### config.mk
export PLATFORM = ihp-sg13g2
export DESIGN_NAME = serial_add_ctrl
export DESIGN_NICKNAME = d
export VERILOG_FILES = /design/src/rtl/serial_add_ctrl.sv
export SDC_FILE = /design/constraint.sdc
export NUM_CORES = 1
export LEC_CHECK = 0
export BUFFER_PORTS_ARGS = -buffer_cell sg13g2_buf_2
export CORE_MARGIN = 20
export CORE_UTILIZATION = 33
export CTS_BUF_LIST = sg13g2_buf_16
export DETAILED_ROUTE_END_ITERATION = 16
export GPL_TIMING_DRIVEN = 0
export PLACE_DENSITY_LB_ADDON = 0.25
export SYNTH_ARGS = -nofsm -noshare
export SYNTH_HDL_FRONTEND = slang
export SYNTH_SLANG_ARGS = --single-unit
### constraint.sdc
create_clock -name clk -period 0.8 [get_ports clk]
set_input_delay 0.12 -clock clk [delete_from_list [all_inputs] [get_ports clk]]
set_output_delay 0.12 -clock clk [all_outputs]
set_load 0.1 [all_outputs]
### src/rtl/serial_add_ctrl.sv
// serial_add_ctrl: bit-serial add sequencer wrapped around one external
// full-adder cell. Operands are consumed LSB first, one bit per clock, and
// the result is collected back into a shift register.
// Optional build macro SERIAL_ADD_SUB_EN adds a 'sub' port that selects
// a-b (two's complement: invert b, carry-in of 1) instead of a+b.
module serial_add_ctrl #(
  parameter int WIDTH = 8
) (
  input  logic             clk,
  input  logic             rst_n,
  input  logic             start,
  input  logic [WIDTH-1:0] a,
  input  logic [WIDTH-1:0] b,
`ifdef SERIAL_ADD_SUB_EN
  input  logic             sub,
`endif
  output logic             busy,
  output logic             done,
  output logic [WIDTH-1:0] sum,
  output logic             cout,
  output logic             fa_x,
  output logic             fa_y,
  output logic             fa_cin,
  input  logic             fa_s,
  input  logic             fa_cout
);

  localparam int CW = (WIDTH > 2) ? $clog2(WIDTH) : 1;

  typedef enum logic [1:0] {IDLE, RUN, DONE} state_t;

  state_t           state, nxt;
  logic [WIDTH-1:0] a_sh, b_sh, acc;
  logic             carry_q;
  logic [CW-1:0]    cnt;
  logic             accept, last, inv_b, init_c;

  // start is only honoured between operations; RUN ignores it entirely
  assign accept = start && (state == IDLE || state == DONE);
  // final bit of the operation is on the adder this cycle
  assign last   = (state == RUN) && (cnt == CW'(WIDTH-1));

`ifdef SERIAL_ADD_SUB_EN
  logic sub_q;
  // subtract mode is frozen for the whole operation
  always_ff @(posedge clk or negedge rst_n)
    if (!rst_n)      sub_q <= 1'b0;
    else if (accept) sub_q <= sub;
  assign inv_b  = sub_q;
  assign init_c = sub;
`else
  assign inv_b  = 1'b0;
  assign init_c = 1'b0;
`endif

  // state register
  always_ff @(posedge clk or negedge rst_n)
    if (!rst_n) state <= IDLE;
    else        state <= nxt;

  // next-state: DONE is a single cycle and may chain straight into RUN
  always_comb begin
    nxt = state;
    case (state)
      IDLE:    if (start) nxt = RUN;
      RUN:     if (last)  nxt = DONE;
      DONE:    nxt = start ? RUN : IDLE;
      default: nxt = IDLE;
    endcase
  end

  // outputs: adder inputs are only driven while an operation is in flight
  always_comb begin
    busy   = (state == RUN);
    done   = (state == DONE);
    fa_x   = 1'b0;
    fa_y   = 1'b0;
    fa_cin = 1'b0;
    if (state == RUN) begin
      fa_x   = a_sh[0];
      fa_y   = b_sh[0] ^ inv_b;
      fa_cin = carry_q;
    end
  end

  // datapath: latch on accept, shift one bit per RUN cycle, publish on last
  always_ff @(posedge clk or negedge rst_n)
    if (!rst_n) begin
      a_sh    <= '0;
      b_sh    <= '0;
      acc     <= '0;
      carry_q <= 1'b0;
      cnt     <= '0;
      sum     <= '0;
      cout    <= 1'b0;
    end else if (accept) begin
      a_sh    <= a;
      b_sh    <= b;
      acc     <= '0;
      carry_q <= init_c;
      cnt     <= '0;
    end else if (state == RUN) begin
      a_sh    <= {1'b0, a_sh[WIDTH-1:1]};
      b_sh    <= {1'b0, b_sh[WIDTH-1:1]};
      acc     <= {fa_s, acc[WIDTH-1:1]};
      carry_q <= fa_cout;
      cnt     <= cnt + 1'b1;
      if (last) begin
        sum  <= {fa_s, acc[WIDTH-1:1]};
        cout <= fa_cout;
      end
    end

endmodule

After elaboration in Yosys (flattened, before gate mapping):

Index checks and enable logic that the tools add are counted.

* bits in registers: 39
* input port bits: 21
* output and inout bits: 14
* word-level logic and storage cells: 39

* add/sub/neg operators: 1
* eq/ne operators: 5
* mux-type cells: 17
* bitwise operators: 1
* reduce and logical (&&, ||, !) cells: 7

Operator list (count)
* 8-bit two-way mux: 6
* 1-bit two-way mux: 6
* 3-bit two-way mux: 2
* 2-bit one-hot mux with 3 select lines: 1
* 2-bit two-way mux: 2
* 3-bit by 1-bit adder with 3-bit output, second input constant: 1
* 3-bit == test, second input constant: 1
* 3-bit AND reduction: 1
* 2-bit by 1-bit == test with 1-bit output, second input constant: 1
* 2-bit == test, second input constant: 1
* 1-bit logical AND: 2
* 2-bit logical NOT: 1
* 2-bit by 1-bit != test with 1-bit output, second input constant: 1
* 2-bit != test, second input constant: 1
* 2-bit AND reduction: 1
* 2-bit nonzero test: 1
* 1-bit logical OR: 1
* 1-bit inverter: 1

Depth between registers and ports, before layout:

Gate-level depths: netlist of the first run.

* depth after elaboration: 5
* depth in mapped cells: 5
* depth with buffers taken out: 4

Worst setup path after synthesis of the first run:

No wires, ideal clock.

* kind: reg-to-output
* start: register state[0]
* end: output port fa_cin
* arrival time: 1.188 ns
* data required time: 0.680 ns
* path slack: -0.508 ns
* stages on the path, launching flop included: 5
* path buffers: 2
* cell sequence: dfrbpq_1 > nand2b_2 > buf_8 > buf_2 > nor2_1

* word-level cells in the longest chain between the ends: 2

RTL lines
* start: declaration: line 32 `state_t state, nxt;`
* start signal: assignment: line 59 `else state <= nxt;`
* 2-bit by 1-bit == test with 1-bit output: line 79 `if (state == RUN) begin`
* 1-bit two-way mux: line 79
* end: declaration: line 23 `output logic fa_cin,`

No other way between the ends.

Final worst setup path of the first run:

* start: register state[1]
* end: output port fa_y

* word-level cells in the longest chain between the ends: 2

RTL lines
* 2-bit by 1-bit == test with 1-bit output: line 79
* 1-bit two-way mux: line 79
* end: declaration: line 22 `output logic fa_y,`

No other way between the ends.

==> qor_table.md, run 1 <==
| Step | Parameter | Value |
|:---|:---|:---|
| sta | Final max-slew violation count | 0 |
| synthesis | Number of synthesized register bits | 38 |
| clock tree | Htree depth | 3 |
| grt | Overall routing resource usage | 4.65% |
| detailed routing | Detail-routed via count per cell | 5.56 |
| clock tree | Later-pin clock latency in the skew report | 0.16 ns |
| run | Number of max-cap violations | 0 |
| power | Power per unit of standard cell area | 2370 mW/mm² |
| clock tree | Clock net sink count | 38 |
| cells and area | Total inserted antenna cells | 0 |
| critical path | Data required time of the critical path | 0.68 ns |
| grt | Global-route wire length before repair | 9010 µm |
| clock tree | Clock transition at path regs | 0.02 ns |
| die | Placement Rows | 24 |
| detailed routing | DR iter-0 viols | 19 |
| critical path | Critical Path Sink Type | output pin |
| die | I/O pin total | 35 |
| sta | Final Hold Vio Count | 0 |
| critical path | Startpoint type of the worst setup path | flip-flop |
| clock tree | Number of hold buffers added after cts | 0 |
| cells and area | Post-route cell area | 0.00465 mm² |
| die | Well tap count | 0 |
| die | Area enclosed by the die boundary | 0.0184 mm² |
| grt | Via count of the first global-routing pass | 1369 |
| synthesis | Most used flip-flop cell after synthesis | dfrbpq_1 |
| detailed routing | Pre-Repair DR Iteration Count | 4 |
| critical path | Crit-path max cell delay | 0.18 ns |
| cells and area | Area of the multi-input gates | 0.00105 mm² |
| critical path | Crit-path max FO | 3 |
| clock tree | Clock Tree Root | buf_16 |
| critical path | Crit-path cells | nand2b_2, buf_8, buf_16, buf_16, buf_16, nor2_2, buf_8 |
| synthesis | Portion of synthesized cell area occupied by the leading cell type | 61.7% |
| sta | Fraction of the cycle the final worst path needs | 135% |
| detailed routing | Sum of routed wire length over all layers | 5960 µm |
| critical path | Highest-delay cell along the critical path | dfrbpq_2 |
| detailed routing | Per-cell routed wire length | 28.1 µm |
| power | Internal power consumption | 7.94 mW |
| cells and area | Share of final-layout standard cells stronger than drive strength 1 | 39.2% |
| sta | RSZ-0062 raised after global routing | true |
| sta | Post-route minimum period | 1.08 ns |
| synthesis | Post-synthesis net count | 155 |
| power | Switching power | 3.11 mW |
| synthesis | Gate Count Post-Synth | 134 |
| die | Initial Util | 35.0% |
| critical path | Worst path bufs/invs | 5 |
| synthesis | Mapped cell area | 0.00302 mm² |
| power | Peak VDD IR | 0.0135 V |
| detailed routing | Vias post-DR | 1179 |
| detailed routing | Count of unresolved DRC violations after routing | 0 |
| placed design | Area post-placement | 0.00348 mm² |
| power | Part of the power in combinational logic | 43.0% |
| critical path | Cell mode on critical path | buf_16 |
| placed design | Buffers added on ports | 34 |
| status | Violated checks | setup timing |
| die | Core Area | 0.00862 mm² |
| sta | Actual transition at the worst max-transition pin | 0.228 ns |
| sta | Headroom to the max-slew limit | 90.9% |
| die | Die H | 136 µm |
| synthesis | Most area-consuming cells after synthesis | dfrbpq_1, mux2_1, o21ai_1 |
| synthesis | Sequential-to-total area share from yosys stat | 61.7% |
| power | Fraction of power consumed by sequential logic | 36.7% |
| clock tree | Total CTS buffers | 9 |
| die | Floorplan die width | 136 µm |
| grt | Global route total overflow | 0 |
| detailed routing | Number of routed nets with antenna violations | 0 |
| critical path | Kind of critical path | flip-flop to output pin |
| hold path | Tightest Hold Check Type | input pin to flip-flop |
| placed design | Placed Cells | 180 |
| critical path | Cell class contributing the biggest share of worst-path delay | buffers and inverters |
| sta | Post-layout worst setup margin | -0.284 ns |
| cells and area | Fill cells | 448 |
| sta | Setup violation total in the final timing report | 41 |
| clock tree | Deepest clock path buffer count | 2 |
| grt | Pin count of the biggest net entering global routing | 9 |
| power | Leakage power figure | 300 nW |
| synthesis | Mean Syn Cell Area | 22.5 µm² |
| sta | Number of max-fanout violations in the final report | 0 |
| cells and area | Sequential cell area | 0.00187 mm² |
| sta | Final hold slack | 0.121 ns |
| placed design | Post-DP HPWL | 4280 µm |
| synthesis | Synth area leader | dfrbpq_1 |
| cells and area | Syn-to-layout area delta | 54.1% |
| critical path | Arrival @ worst endpoint | 0.96 ns |
| status | Outcome | finished with violations |
| sta | Achievable frequency | 0.923 GHz |
| power | Switching part of the total power | 28.1% |
| sta | Worst-case clock skew | 0.00135 ns |
| grt | Antenna violations before repair | 0 |
| clock tree | Clock tree from TritonCTS | done |
| synthesis | Count of synthesis-stage warnings from yosys | 1 |
| power | Portion of total power attributed to the clock network | 20.3% |
| power | Final total power | 11.0 mW |
| cells and area | Post-Layout Cell Count | 212 |
| synthesis | Count of unique library cells instantiated by Yosys | 22 |
| cells and area | Final net count | 233 |
| placed design | Routability cong. | 0.493 |
-- cells in the mapped netlist (3+ instances only) --
cell / n
dfrbpq_1: 38
mux2_1: 30
o21ai_1: 14
inv_1: 10
nand2_1: 7
nor2_1: 7
a22oi_1: 3
buf_2: 3
nand3_1: 3
nor2b_1: 3
-- tightest hold or removal path, stage by stage --
cell and delay [ns]:
buf_2 0.06, nand2_1 0.03, o21ai_1 0.04
-- metrics by stage --
| stage | utilization [%] | TNS, ns | setup WS, ns |
|---|---|---|---|
| final | 54.0 | -8.52 | -0.284 |
| after global routing | 54.0 | -10.41 | -0.325 |
| after CTS | 52.6 | -8.86 | -0.304 |
| after detailed placement | 40.4 | -12.83 | -0.587 |
| after global placement | 39.4 | -3.83 | -0.188 |
| after floorplan | - | -1.01 | -0.176 |
-- kinds of logic after synthesis --
kind of cell | synth area share, %
AND/OR/NAND/NOR | 8.47
AO/OA/AOI/OAI | 5.28
XOR/XNOR | 1.44
flip-flops | 61.7
multiplexers | 18.0
buffers and inverters | 5.11
-- layout by cell type (no fill, tap or decap), types with 2 or more instances in the layout --
master    Yosys  routed
o21ai_1      14      14
buf_16        0      20
xnor2_1       2       2
mux2_1       30      30
dfrbpq_1     38      36
buf_1         0      13
buf_8         2      14
nor2_1        7       2
nor2_2        0       5
nand2_1       7       7
dfrbpq_2      0       2
buf_4         1       2
nand3_1       3       3
nor3_2        0       2
buf_2         3      33
nor2b_1       3       2
inv_1        10      12
nand2b_2      1       2
a22oi_1       3       3
nand3b_1      2       2
-- flip-flops by register name (all words and copies together), names as in the netlist --
| register | cells |
|---|---|
| cnt | 3 |
| cout | 1 |
| a_sh | 8 |
| state | 2 |
| b_sh | 8 |
| acc | 7 |
| sum | 8 |
| carry_q | 1 |
-- worst paths after layout --
check	from	cells past startpoint	to	slack, ns
min in group asynchronous	rst_n	2	sum[3]	0.29
max in group asynchronous	rst_n	3	a_sh[0]	0.18
worst min register to register	acc[3]	2	acc[2]	0.30
worst max-delay path	state[1]	7	fa_y	-0.28
worst max register to register	state[1]	8	a_sh[4]	-0.26
worst min-delay path	a[7]	3	a_sh[7]	0.12
-- power groups by stage --
| stage | sequential, mW | clock [mW] | combinational [mW] |
|---|---|---|---|
| after detailed placement | 4.08 | 0 | 3.17 |
| after global routing | 4.11 | 2.33 | 4.98 |
| after global placement | 4.06 | 0 | 3.07 |
| after floorplan | 4.68 | 0 | 1.87 |
| after CTS | 4.06 | 2.28 | 4.50 |
| final | 4.05 | 2.25 | 4.75 |
-- cell type report --
| type | count | area share, % |
|---|---|---|
| clock inverter | 2 | 0.234 |
| timing repair buffer | 67 | 22.9 |
| buffer | 6 | 3.98 |
| sequential | 38 | 40.1 |
| clock buffer | 9 | 8.77 |
| multi-input combinational | 79 | 22.5 |
| inverter | 11 | 1.56 |
-- per-layer routing --
layer | global-route usage, % | routed length (µm) | vias to the layer above
Metal1 | - | - | 643
Metal2 | 11.2 | 3100 | 525
Metal3 | 7.74 | 2820 | 11
Metal4 | 0 | 45 | 0
Metal5 | 0 | 0 | -
-- repair_timing --
action,in CTS,in global routing
pin swaps,6,6
setup buffers,19,4
resized for setup,55,15
endpoints found under the setup margin,38,41
Note: power is estimated with default switching activity, not from simulation.
==> inputs of run 2 (changes only) <==
--- a/config.mk
+++ b/config.mk
@@ -5,6 +5,7 @@
 export SDC_FILE = /design/constraint.sdc
 export NUM_CORES = 1
 export LEC_CHECK = 0
+export ABC_AREA = 1
 export BUFFER_PORTS_ARGS = -buffer_cell sg13g2_buf_2
 export CORE_MARGIN = 20
 export CORE_UTILIZATION = 33
==> run 2 against run 1 <==
  * The flow still finishes with violations (setup timing)
  * Largest cell class unchanged
  * Final cell count up 38%
  * Routed wire length up 18%
  * Critical endpoint is now fa_x
  * Global-route usage up 0.48 points
  * Fmax up 16%
  * Utilization up 0.12 points
  * Register-to-register slack better by 0.13 ns
  * Flip-flop and latch count unchanged
  * Combinational power up 4%
  * Clock skew up 0.0032 ns
  * Non-clock buffer count up 9
  * Highest routed layer unchanged
  * Via count up 32%
==> qor_table.md, run 2 <==
| Step | Parameter | Value | vs previous |
|:---|:---|:---|:---|
| power | Power per unit of standard cell area | 2250 mW/mm² | -5.2% |
| die | Initial Util | 34.4% | -0.66 points |
| clock tree | Later-pin clock latency in the skew report | 0.16 ns | about the same |
| synthesis | Number of synthesized register bits | 38 | unchanged |
| critical path | Kind of critical path | flip-flop to output pin |  |
| detailed routing | Pre-Repair DR Iteration Count | 4 | unchanged |
| placed design | Post-DP HPWL | 4710 µm | +10% |
| cells and area | Final net count | 314 | +35% |
| power | Final total power | 11.3 mW | +2.0% |
| detailed routing | Vias post-DR | 1556 | +32% |
| synthesis | Synth area leader | dfrbpq_1 |  |
| sta | Headroom to the max-slew limit | 90.4% | -0.48 points |
| die | Well tap count | 0 | unchanged |
| synthesis | Post-synthesis net count | 227 | +46% |
| critical path | Startpoint type of the worst setup path | flip-flop |  |
| critical path | Cell class contributing the biggest share of worst-path delay | buffers and inverters |  |
| die | Placement Rows | 25 | +4.2% |
| hold path | Tightest Hold Check Type | input pin to flip-flop |  |
| cells and area | Syn-to-layout area delta | 57.5% |  |
| critical path | Worst path bufs/invs | 4 | -1 |
| sta | Actual transition at the worst max-transition pin | 0.240 ns | +0.0121 ns |
| synthesis | Most area-consuming cells after synthesis | dfrbpq_1, nand2_1, nand3_1 |  |
| sta | Number of max-fanout violations in the final report | 0 | unchanged |
| sta | Fraction of the cycle the final worst path needs | 117% | -19 points |
| run | Number of max-cap violations | 0 | unchanged |
| sta | RSZ-0062 raised after global routing | true |  |
| sta | Post-layout worst setup margin | -0.135 ns | +0.148 ns |
| critical path | Arrival @ worst endpoint | 0.82 ns | -0.14 ns |
| clock tree | Clock transition at path regs | 0.02 ns | about the same |
| clock tree | Clock tree from TritonCTS | done |  |
| power | Leakage power figure | 315 nW | +4.9% |
| critical path | Data required time of the critical path | 0.68 ns | about the same |
| sta | Post-route minimum period | 0.935 ns | -0.148 ns |
| critical path | Crit-path cells | inv_4, nor2_2, inv_4, buf_16, nor2b_2, buf_8 |  |
| sta | Final Hold Vio Count | 0 | unchanged |
| detailed routing | DR iter-0 viols | 76 | +57 |
| grt | Overall routing resource usage | 5.12% | +0.48 points |
| critical path | Cell mode on critical path | inv_4 |  |
| clock tree | Clock Tree Root | buf_16 |  |
| placed design | Routability cong. | 0.469 | -4.8% |
| sta | Worst-case clock skew | 0.00451 ns | +0.00316 ns |
| die | Die H | 138 µm | +1.8% |
| die | Area enclosed by the die boundary | 0.0191 mm² | +3.7% |
| cells and area | Total inserted antenna cells | 0 | unchanged |
| synthesis | Most instantiated library cell after synthesis | nand2_1 |  |
| die | Core Area | 0.00925 mm² | +7.3% |
| detailed routing | Per-cell routed wire length | 24.0 µm | -15% |
| grt | Global-route wire length before repair | 11000 µm | +22% |
| synthesis | Mean Syn Cell Area | 15.4 µm² | -32% |
| power | Peak VDD IR | 0.0159 V | +18% |
| synthesis | Sequential-to-total area share from yosys stat | 58.6% | -3.1 points |
| sta | Achievable frequency | 1.07 GHz | +16% |
| clock tree | Number of hold buffers added after cts | 0 | unchanged |
| grt | Pin count of the biggest net entering global routing | 9 | unchanged |
| detailed routing | Count of unresolved DRC violations after routing | 0 | unchanged |
| synthesis | Count of unique library cells instantiated by Yosys | 15 | -32% |
| cells and area | Top library cells by usage in the layout, fill and taps aside | nand2_1, nand2_2, dfrbpq_1 |  |
| grt | Via count of the first global-routing pass | 1663 | +21% |
| synthesis | Commonest cells post-synth | nand2_1, dfrbpq_1, nand3_1 |  |
| sta | Final max-slew violation count | 0 | unchanged |
| cells and area | Most common library cell in the layout ignoring fill and taps | nand2_1 |  |
| grt | Antenna violations before repair | 0 | unchanged |
| clock tree | Clock net sink count | 38 | unchanged |
| clock tree | Total CTS buffers | 9 | unchanged |
| synthesis | Gate Count Post-Synth | 206 | +54% |
| sta | Sum of negative setup slack | -3.44 ns | +5.08 ns |
| critical path | Highest-delay cell along the critical path | dfrbpq_2 |  |
| cells and area | Biggest registers after layout | a_sh x8, b_sh x8, sum x8 |  |
| die | I/O pin total | 35 | unchanged |
| detailed routing | Sum of routed wire length over all layers | 7040 µm | +18% |
| status | Outcome | finished with violations |  |
| status | Violated checks | setup timing |  |
| sta | Final hold slack | 0.131 ns | +0.0101 ns |
| synthesis | Portion of synthesized cell area occupied by the leading cell type | 58.6% | -3.1 points |
| clock tree | Deepest clock path buffer count | 2 | unchanged |
| placed design | Buffers added on ports | 34 | unchanged |
| critical path | Crit-path max cell delay | 0.20 ns | +0.02 ns |
| clock tree | Htree depth | 3 | unchanged |
| die | Floorplan die width | 138 µm | +1.8% |
| synthesis | Mapped cell area | 0.00318 mm² | +5.3% |
| sta | Setup violation total in the final timing report | 40 | -2.4% |
| cells and area | Share of final-layout standard cells stronger than drive strength 1 | 45.1% | +5.9 points |
| critical path | Critical Path Sink Type | output pin |  |
| critical path | Crit-path max FO | 4 | +1 |
| synthesis | Most used flip-flop cell after synthesis | dfrbpq_1 |  |
| detailed routing | Detail-routed via count per cell | 5.31 | -4.5% |
| grt | Global route total overflow | 0 | unchanged |
| detailed routing | Number of routed nets with antenna violations | 0 | unchanged |
| synthesis | Count of synthesis-stage warnings from yosys | 1 | unchanged |
run 2: cell count changes after synthesis, sizes merged, moves of 3 or more:
cell    delta
nand3     +10
mux2      -30
a21oi      +6
nand2     +87
o21ai      -3
a22oi      -3
nand2b     +9
run 2: repair_timing:
item,CTS,global route
setup endpoints to repair,43,43
pin swaps,17,12
setup buffers,27,5
hold endpoints to repair,0,0
resized for setup,95,31
run 2: where the power goes:
group	internal, mW	switching, mW
clock network	1.64	0.619
registers	3.75	0.329
logic	2.34	2.59
total	7.73	3.54
run 2: through the flow:
step | std cells | area [µm²] | setup slack, ns | util, %
after global routing | 293 | 5010 | -0.179 | 54.1
after global placement | 240 | 3510 | -0.175 | 38.0
after detailed placement | 258 | 3650 | -0.405 | 39.4
after CTS | 292 | 4850 | -0.107 | 52.4
final | 293 | 5010 | -0.135 | 54.1
after floorplan | 206 | 3210 | -0.105 | -
run 2: final timing paths:
kind,start,end,slack [ns],cells past startpoint
hold / removal,fa_cout,cout,0.13,3
setup reg to reg,state[0],sum[7],-0.13,8
hold reg to reg,b_sh[0],b_sh[0],0.29,2
max in group asynchronous,rst_n,a_sh[7],0.09,3
setup / recovery,state[0],fa_x,-0.14,6
min in group asynchronous,rst_n,sum[5],0.31,2
run 2: final cells by class:
class	instances	area, µm²
inverters	12	78.0
multi-input cells	150	1380
clock buffers	9	408
plain buffers	4	102
clock inverters	2	10.9
fillers	508	4250
flip-flops and latches	38	1870
repair buffers	78	1160
run 2: cells by family after synthesis:
group,count (synthesis),share of synthesized area (%)
compound gates,17,4.85
buf+inv,18,3.77
flops,38,58.6
simple gates,133,32.8
run 2: worst reg2reg max path, stage delays in order, from the launching register on:
cell      delay, ns
dfrbpq_2       0.20
inv_4          0.03
nor2_2         0.10
buf_2          0.13
buf_8          0.08
nand2_2        0.08
buf_8          0.11
nand2_1        0.05
nand2_2        0.04
run 2: per-layer routing:
metal / global-route usage [%] / wire length [µm]
Metal2: 13.9 / 4230
Metal3: 7.46 / 2740
Metal4: 0 / 66
Metal5: 0 / 0
==> inputs of run 3 (changes only) <==
--- a/config.mk
+++ b/config.mk
@@ -13,6 +13,7 @@
 export DETAILED_ROUTE_END_ITERATION = 16
 export GPL_TIMING_DRIVEN = 0
 export PLACE_DENSITY_LB_ADDON = 0.25
+export RECOVER_POWER = 25
 export SYNTH_ARGS = -nofsm -noshare
 export SYNTH_HDL_FRONTEND = slang
 export SYNTH_SLANG_ARGS = --single-unit
==> run 3 against run 2 <==
  * Utilization barely moved
  * First-iteration DRC count unchanged
  * Clock power about the same
  * Combinational power about the same
  * Setup slack stayed put
  * Highest routed layer unchanged
  * Power about the same
  * Die area unchanged
  * The flow still finishes with violations (setup timing)
  * Sequential power is essentially flat
  * Final cell count unchanged
  * Register-to-register slack is essentially flat
  * Global-route usage stayed put
==> qor_table.md, run 3 (synthesis results as in run 2) <==
| Step | Parameter | Value | vs previous |
|:---|:---|:---|:---|
| critical path | Cell mode on critical path | inv_4 |  |
| sta | Headroom to the max-slew limit | 90.4% | unchanged |
| cells and area | Fill cells | 509 | +0.20% |
| detailed routing | Detail-routed via count per cell | 5.31 | unchanged |
| power | Fraction of power consumed by sequential logic | 36.2% | about the same |
| cells and area | Total inserted antenna cells | 0 | unchanged |
| detailed routing | Sum of routed wire length over all layers | 7040 µm | unchanged |
| hold path | Tightest Hold Check Type | input pin to flip-flop |  |
| clock tree | Clock tree from TritonCTS | done |  |
| cells and area | Post-Layout Cell Count | 293 | unchanged |
| clock tree | Number of hold buffers added after cts | 0 | unchanged |
| detailed routing | Wire length on Metal2 | 4230 µm | about the same |
| grt | Antenna violations before repair | 0 | unchanged |
| sta | Final hold slack | 0.131 ns | unchanged |
| die | Die H | 138 µm | unchanged |
| critical path | Data required time of the critical path | 0.68 ns | about the same |
| power | Internal power consumption | 7.73 mW | about the same |
| critical path | Startpoint type of the worst setup path | flip-flop |  |
| critical path | Kind of critical path | flip-flop to output pin |  |
| detailed routing | DR iter-0 viols | 76 | unchanged |
| grt | Global route total overflow | 0 | unchanged |
| sta | Achievable frequency | 1.07 GHz | unchanged |
| placed design | Routability cong. | 0.469 | unchanged |
| critical path | Crit-path cells | inv_4, nor2_2, inv_4, buf_16, nor2b_2, buf_8 |  |
| status | Violated checks | setup timing |  |
| critical path | Reg2Reg Capture Point | sum[7] |  |
| critical path | Setup slack, reg-to-reg | -0.13 ns | about the same |
| sta | Fraction of the cycle the final worst path needs | 117% | unchanged |
| run | Number of max-cap violations | 0 | unchanged |
| clock tree | Deepest clock path buffer count | 2 | unchanged |
| clock tree | Clock Tree Root | buf_16 |  |
| power | Part of the power in combinational logic | 43.8% | about the same |
| critical path | Crit-path max FO | 4 | unchanged |
| clock tree | Htree depth | 3 | unchanged |
| status | Outcome | finished with violations |  |
| grt | Global-route wire length before repair | 11000 µm | unchanged |
| power | Switching power | 3.54 mW | unchanged |
| detailed routing | Metal3 routed wirelength | 2740 µm | unchanged |
| cells and area | Biggest registers after layout | a_sh x8, b_sh x8, sum x8 |  |
| cells and area | Top library cells by usage in the layout, fill and taps aside | nand2_1, nand2_2, dfrbpq_1 |  |
| cells and area | Final net count | 314 | unchanged |
| cells and area | Share of final-layout standard cells stronger than drive strength 1 | 44.7% | -0.34 points |
| grt | Overall routing resource usage | 5.12% | unchanged |
| die | Well tap count | 0 | unchanged |
| sta | Final Hold Vio Count | 0 | unchanged |
| die | Area enclosed by the die boundary | 0.0191 mm² | unchanged |
| sta | Number of max-fanout violations in the final report | 0 | unchanged |
| power | Portion of total power attributed to the clock network | 20.0% | about the same |
| detailed routing | Pre-Repair DR Iteration Count | 4 | unchanged |
| sta | Actual transition at the worst max-transition pin | 0.240 ns | unchanged |
| clock tree | Clock transition at path regs | 0.02 ns | about the same |
| critical path | Reg-to-Reg Start | state[0] |  |
| clock tree | Total CTS buffers | 9 | unchanged |
| critical path | Worst-case reg-to-reg path depth | 8 | unchanged |
| critical path | Crit-path max cell delay | 0.20 ns | about the same |
| detailed routing | Number of routed nets with antenna violations | 0 | unchanged |
| die | Floorplan die width | 138 µm | unchanged |
| die | Placement Rows | 25 | unchanged |
| detailed routing | WL Metal4 | 66 µm | unchanged |
| critical path | Critical Path Sink Type | output pin |  |
| clock tree | Clock net sink count | 38 | unchanged |
| power | Leakage power figure | 315 nW | about the same |
| sta | Setup violation total in the final timing report | 40 | unchanged |
| cells and area | Post-route cell area | 0.00500 mm² | about the same |
| sta | Final max-slew violation count | 0 | unchanged |
| detailed routing | Vias post-DR | 1556 | unchanged |
| die | Initial Util | 34.4% | unchanged |
| critical path | Arrival @ worst endpoint | 0.82 ns | about the same |
| detailed routing | Count of unresolved DRC violations after routing | 0 | unchanged |
| power | Peak VDD IR | 0.0159 V | unchanged |
| clock tree | Later-pin clock latency in the skew report | 0.16 ns | about the same |
| sta | RSZ-0062 raised after global routing | true |  |
| grt | Via count of the first global-routing pass | 1663 | unchanged |
| sta | Post-route minimum period | 0.935 ns | unchanged |
| placed design | Buffers added on ports | 34 | unchanged |
| sta | Post-layout worst setup margin | -0.135 ns | unchanged |
| cells and area | Syn-to-layout area delta | 57.4% | about the same |
| placed design | Placed Cells | 258 | unchanged |
| sta | Worst-case clock skew | 0.00451 ns | unchanged |
| critical path | Crit path from | state[0] |  |
| detailed routing | Per-cell routed wire length | 24.0 µm | unchanged |
| cells and area | Utilization of the core after routing | 54.1% | about the same |
| placed design | Area post-placement | 0.00365 mm² | unchanged |
| die | I/O pin total | 35 | unchanged |
| grt | Pin count of the biggest net entering global routing | 9 | unchanged |
| placed design | Post-DP HPWL | 4710 µm | unchanged |
| critical path | Critical Path End | fa_x |  |
| cells and area | Most common library cell in the layout ignoring fill and taps | nand2_1 |  |
| power | Power per unit of standard cell area | 2250 mW/mm² | about the same |
| detailed routing | Highest Signal Layer | Metal4 |  |
| critical path | Highest-delay cell along the critical path | dfrbpq_2 |  |
| power | Switching part of the total power | 31.4% | about the same |
| die | Core Area | 0.00925 mm² | unchanged |
## run 3: cell types whose count changed in the layout (fill, tap and decap cells not counted)
cell,before,now
buf_1,20,21
buf_2,34,33
## run 3: cell type report
| type | instances | area (µm²) | share of cell area (%) |
|---|---|---|---|
| clock buffer | 9 | 408 | 8.16 |
| sequential | 38 | 1870 | 37.3 |
| inverter | 12 | 78.0 | 1.56 |
| buffer | 4 | 102 | 2.03 |
| multi-input combinational | 150 | 1380 | 27.5 |
| timing repair buffer | 78 | 1160 | 23.2 |
| clock inverter | 2 | 10.9 | 0.218 |
## run 3: power by group through the flow
stage          sequential (mW)  clock, mW  combinational [mW]
2_1_floorplan             4.56          0                1.61
3_3_place_gp              4.02          0                2.79
3_5_place_dp              4.04          0                2.93
4_1_cts                   4.05       2.29                4.55
5_1_grt                   4.13       2.35                5.24
6_report                  4.07       2.26                4.93
## run 3: worst min path at each step
stage / start / endpoint / slack [ns] / cells past startpoint
after global routing: fa_cout / cout / 0.12 / 3
after CTS: fa_cout / carry_q / 0.12 / 3
after global placement: cout / cout / 0.27 / 2
final: fa_cout / cout / 0.13 / 3
after floorplan: rst_n / a_sh[0] / 0.22 / 0
after detailed placement: sum[3] / sum[3] / 0.28 / 2
## run 3: what timing repair did
| action | CTS | global route |
|---|---|---|
| pin swaps | 17 | 12 |
| setup buffers | 27 | 5 |
| endpoints found under the setup margin | 43 | 43 |
| resized for setup | 95 | 31 |
## run 3: stage by stage
stage	setup TNS, ns	worst slack, ns	power (mW)
after floorplan	-0.632	-0.105	6.17
after global placement	-6.06	-0.175	6.81
after detailed placement	-12.53	-0.405	6.97
after CTS	-1.80	-0.107	10.9
after global routing	-5.17	-0.179	11.7
final	-3.44	-0.135	11.3
## run 3: worst max-delay path, delay by kind of cell (launching register included)
kind | cells | cell delay (ns)
simple gates | 2 | 0.17
flops | 1 | 0.20
buf+inv | 4 | 0.29
## run 3: layer usage
metal | track usage [%] | vias up
Metal5 | 0 | -
Metal3 | 7.46 | 15
Metal2 | 13.9 | 692
Metal1 | - | 849
Metal4 | 0 | 0
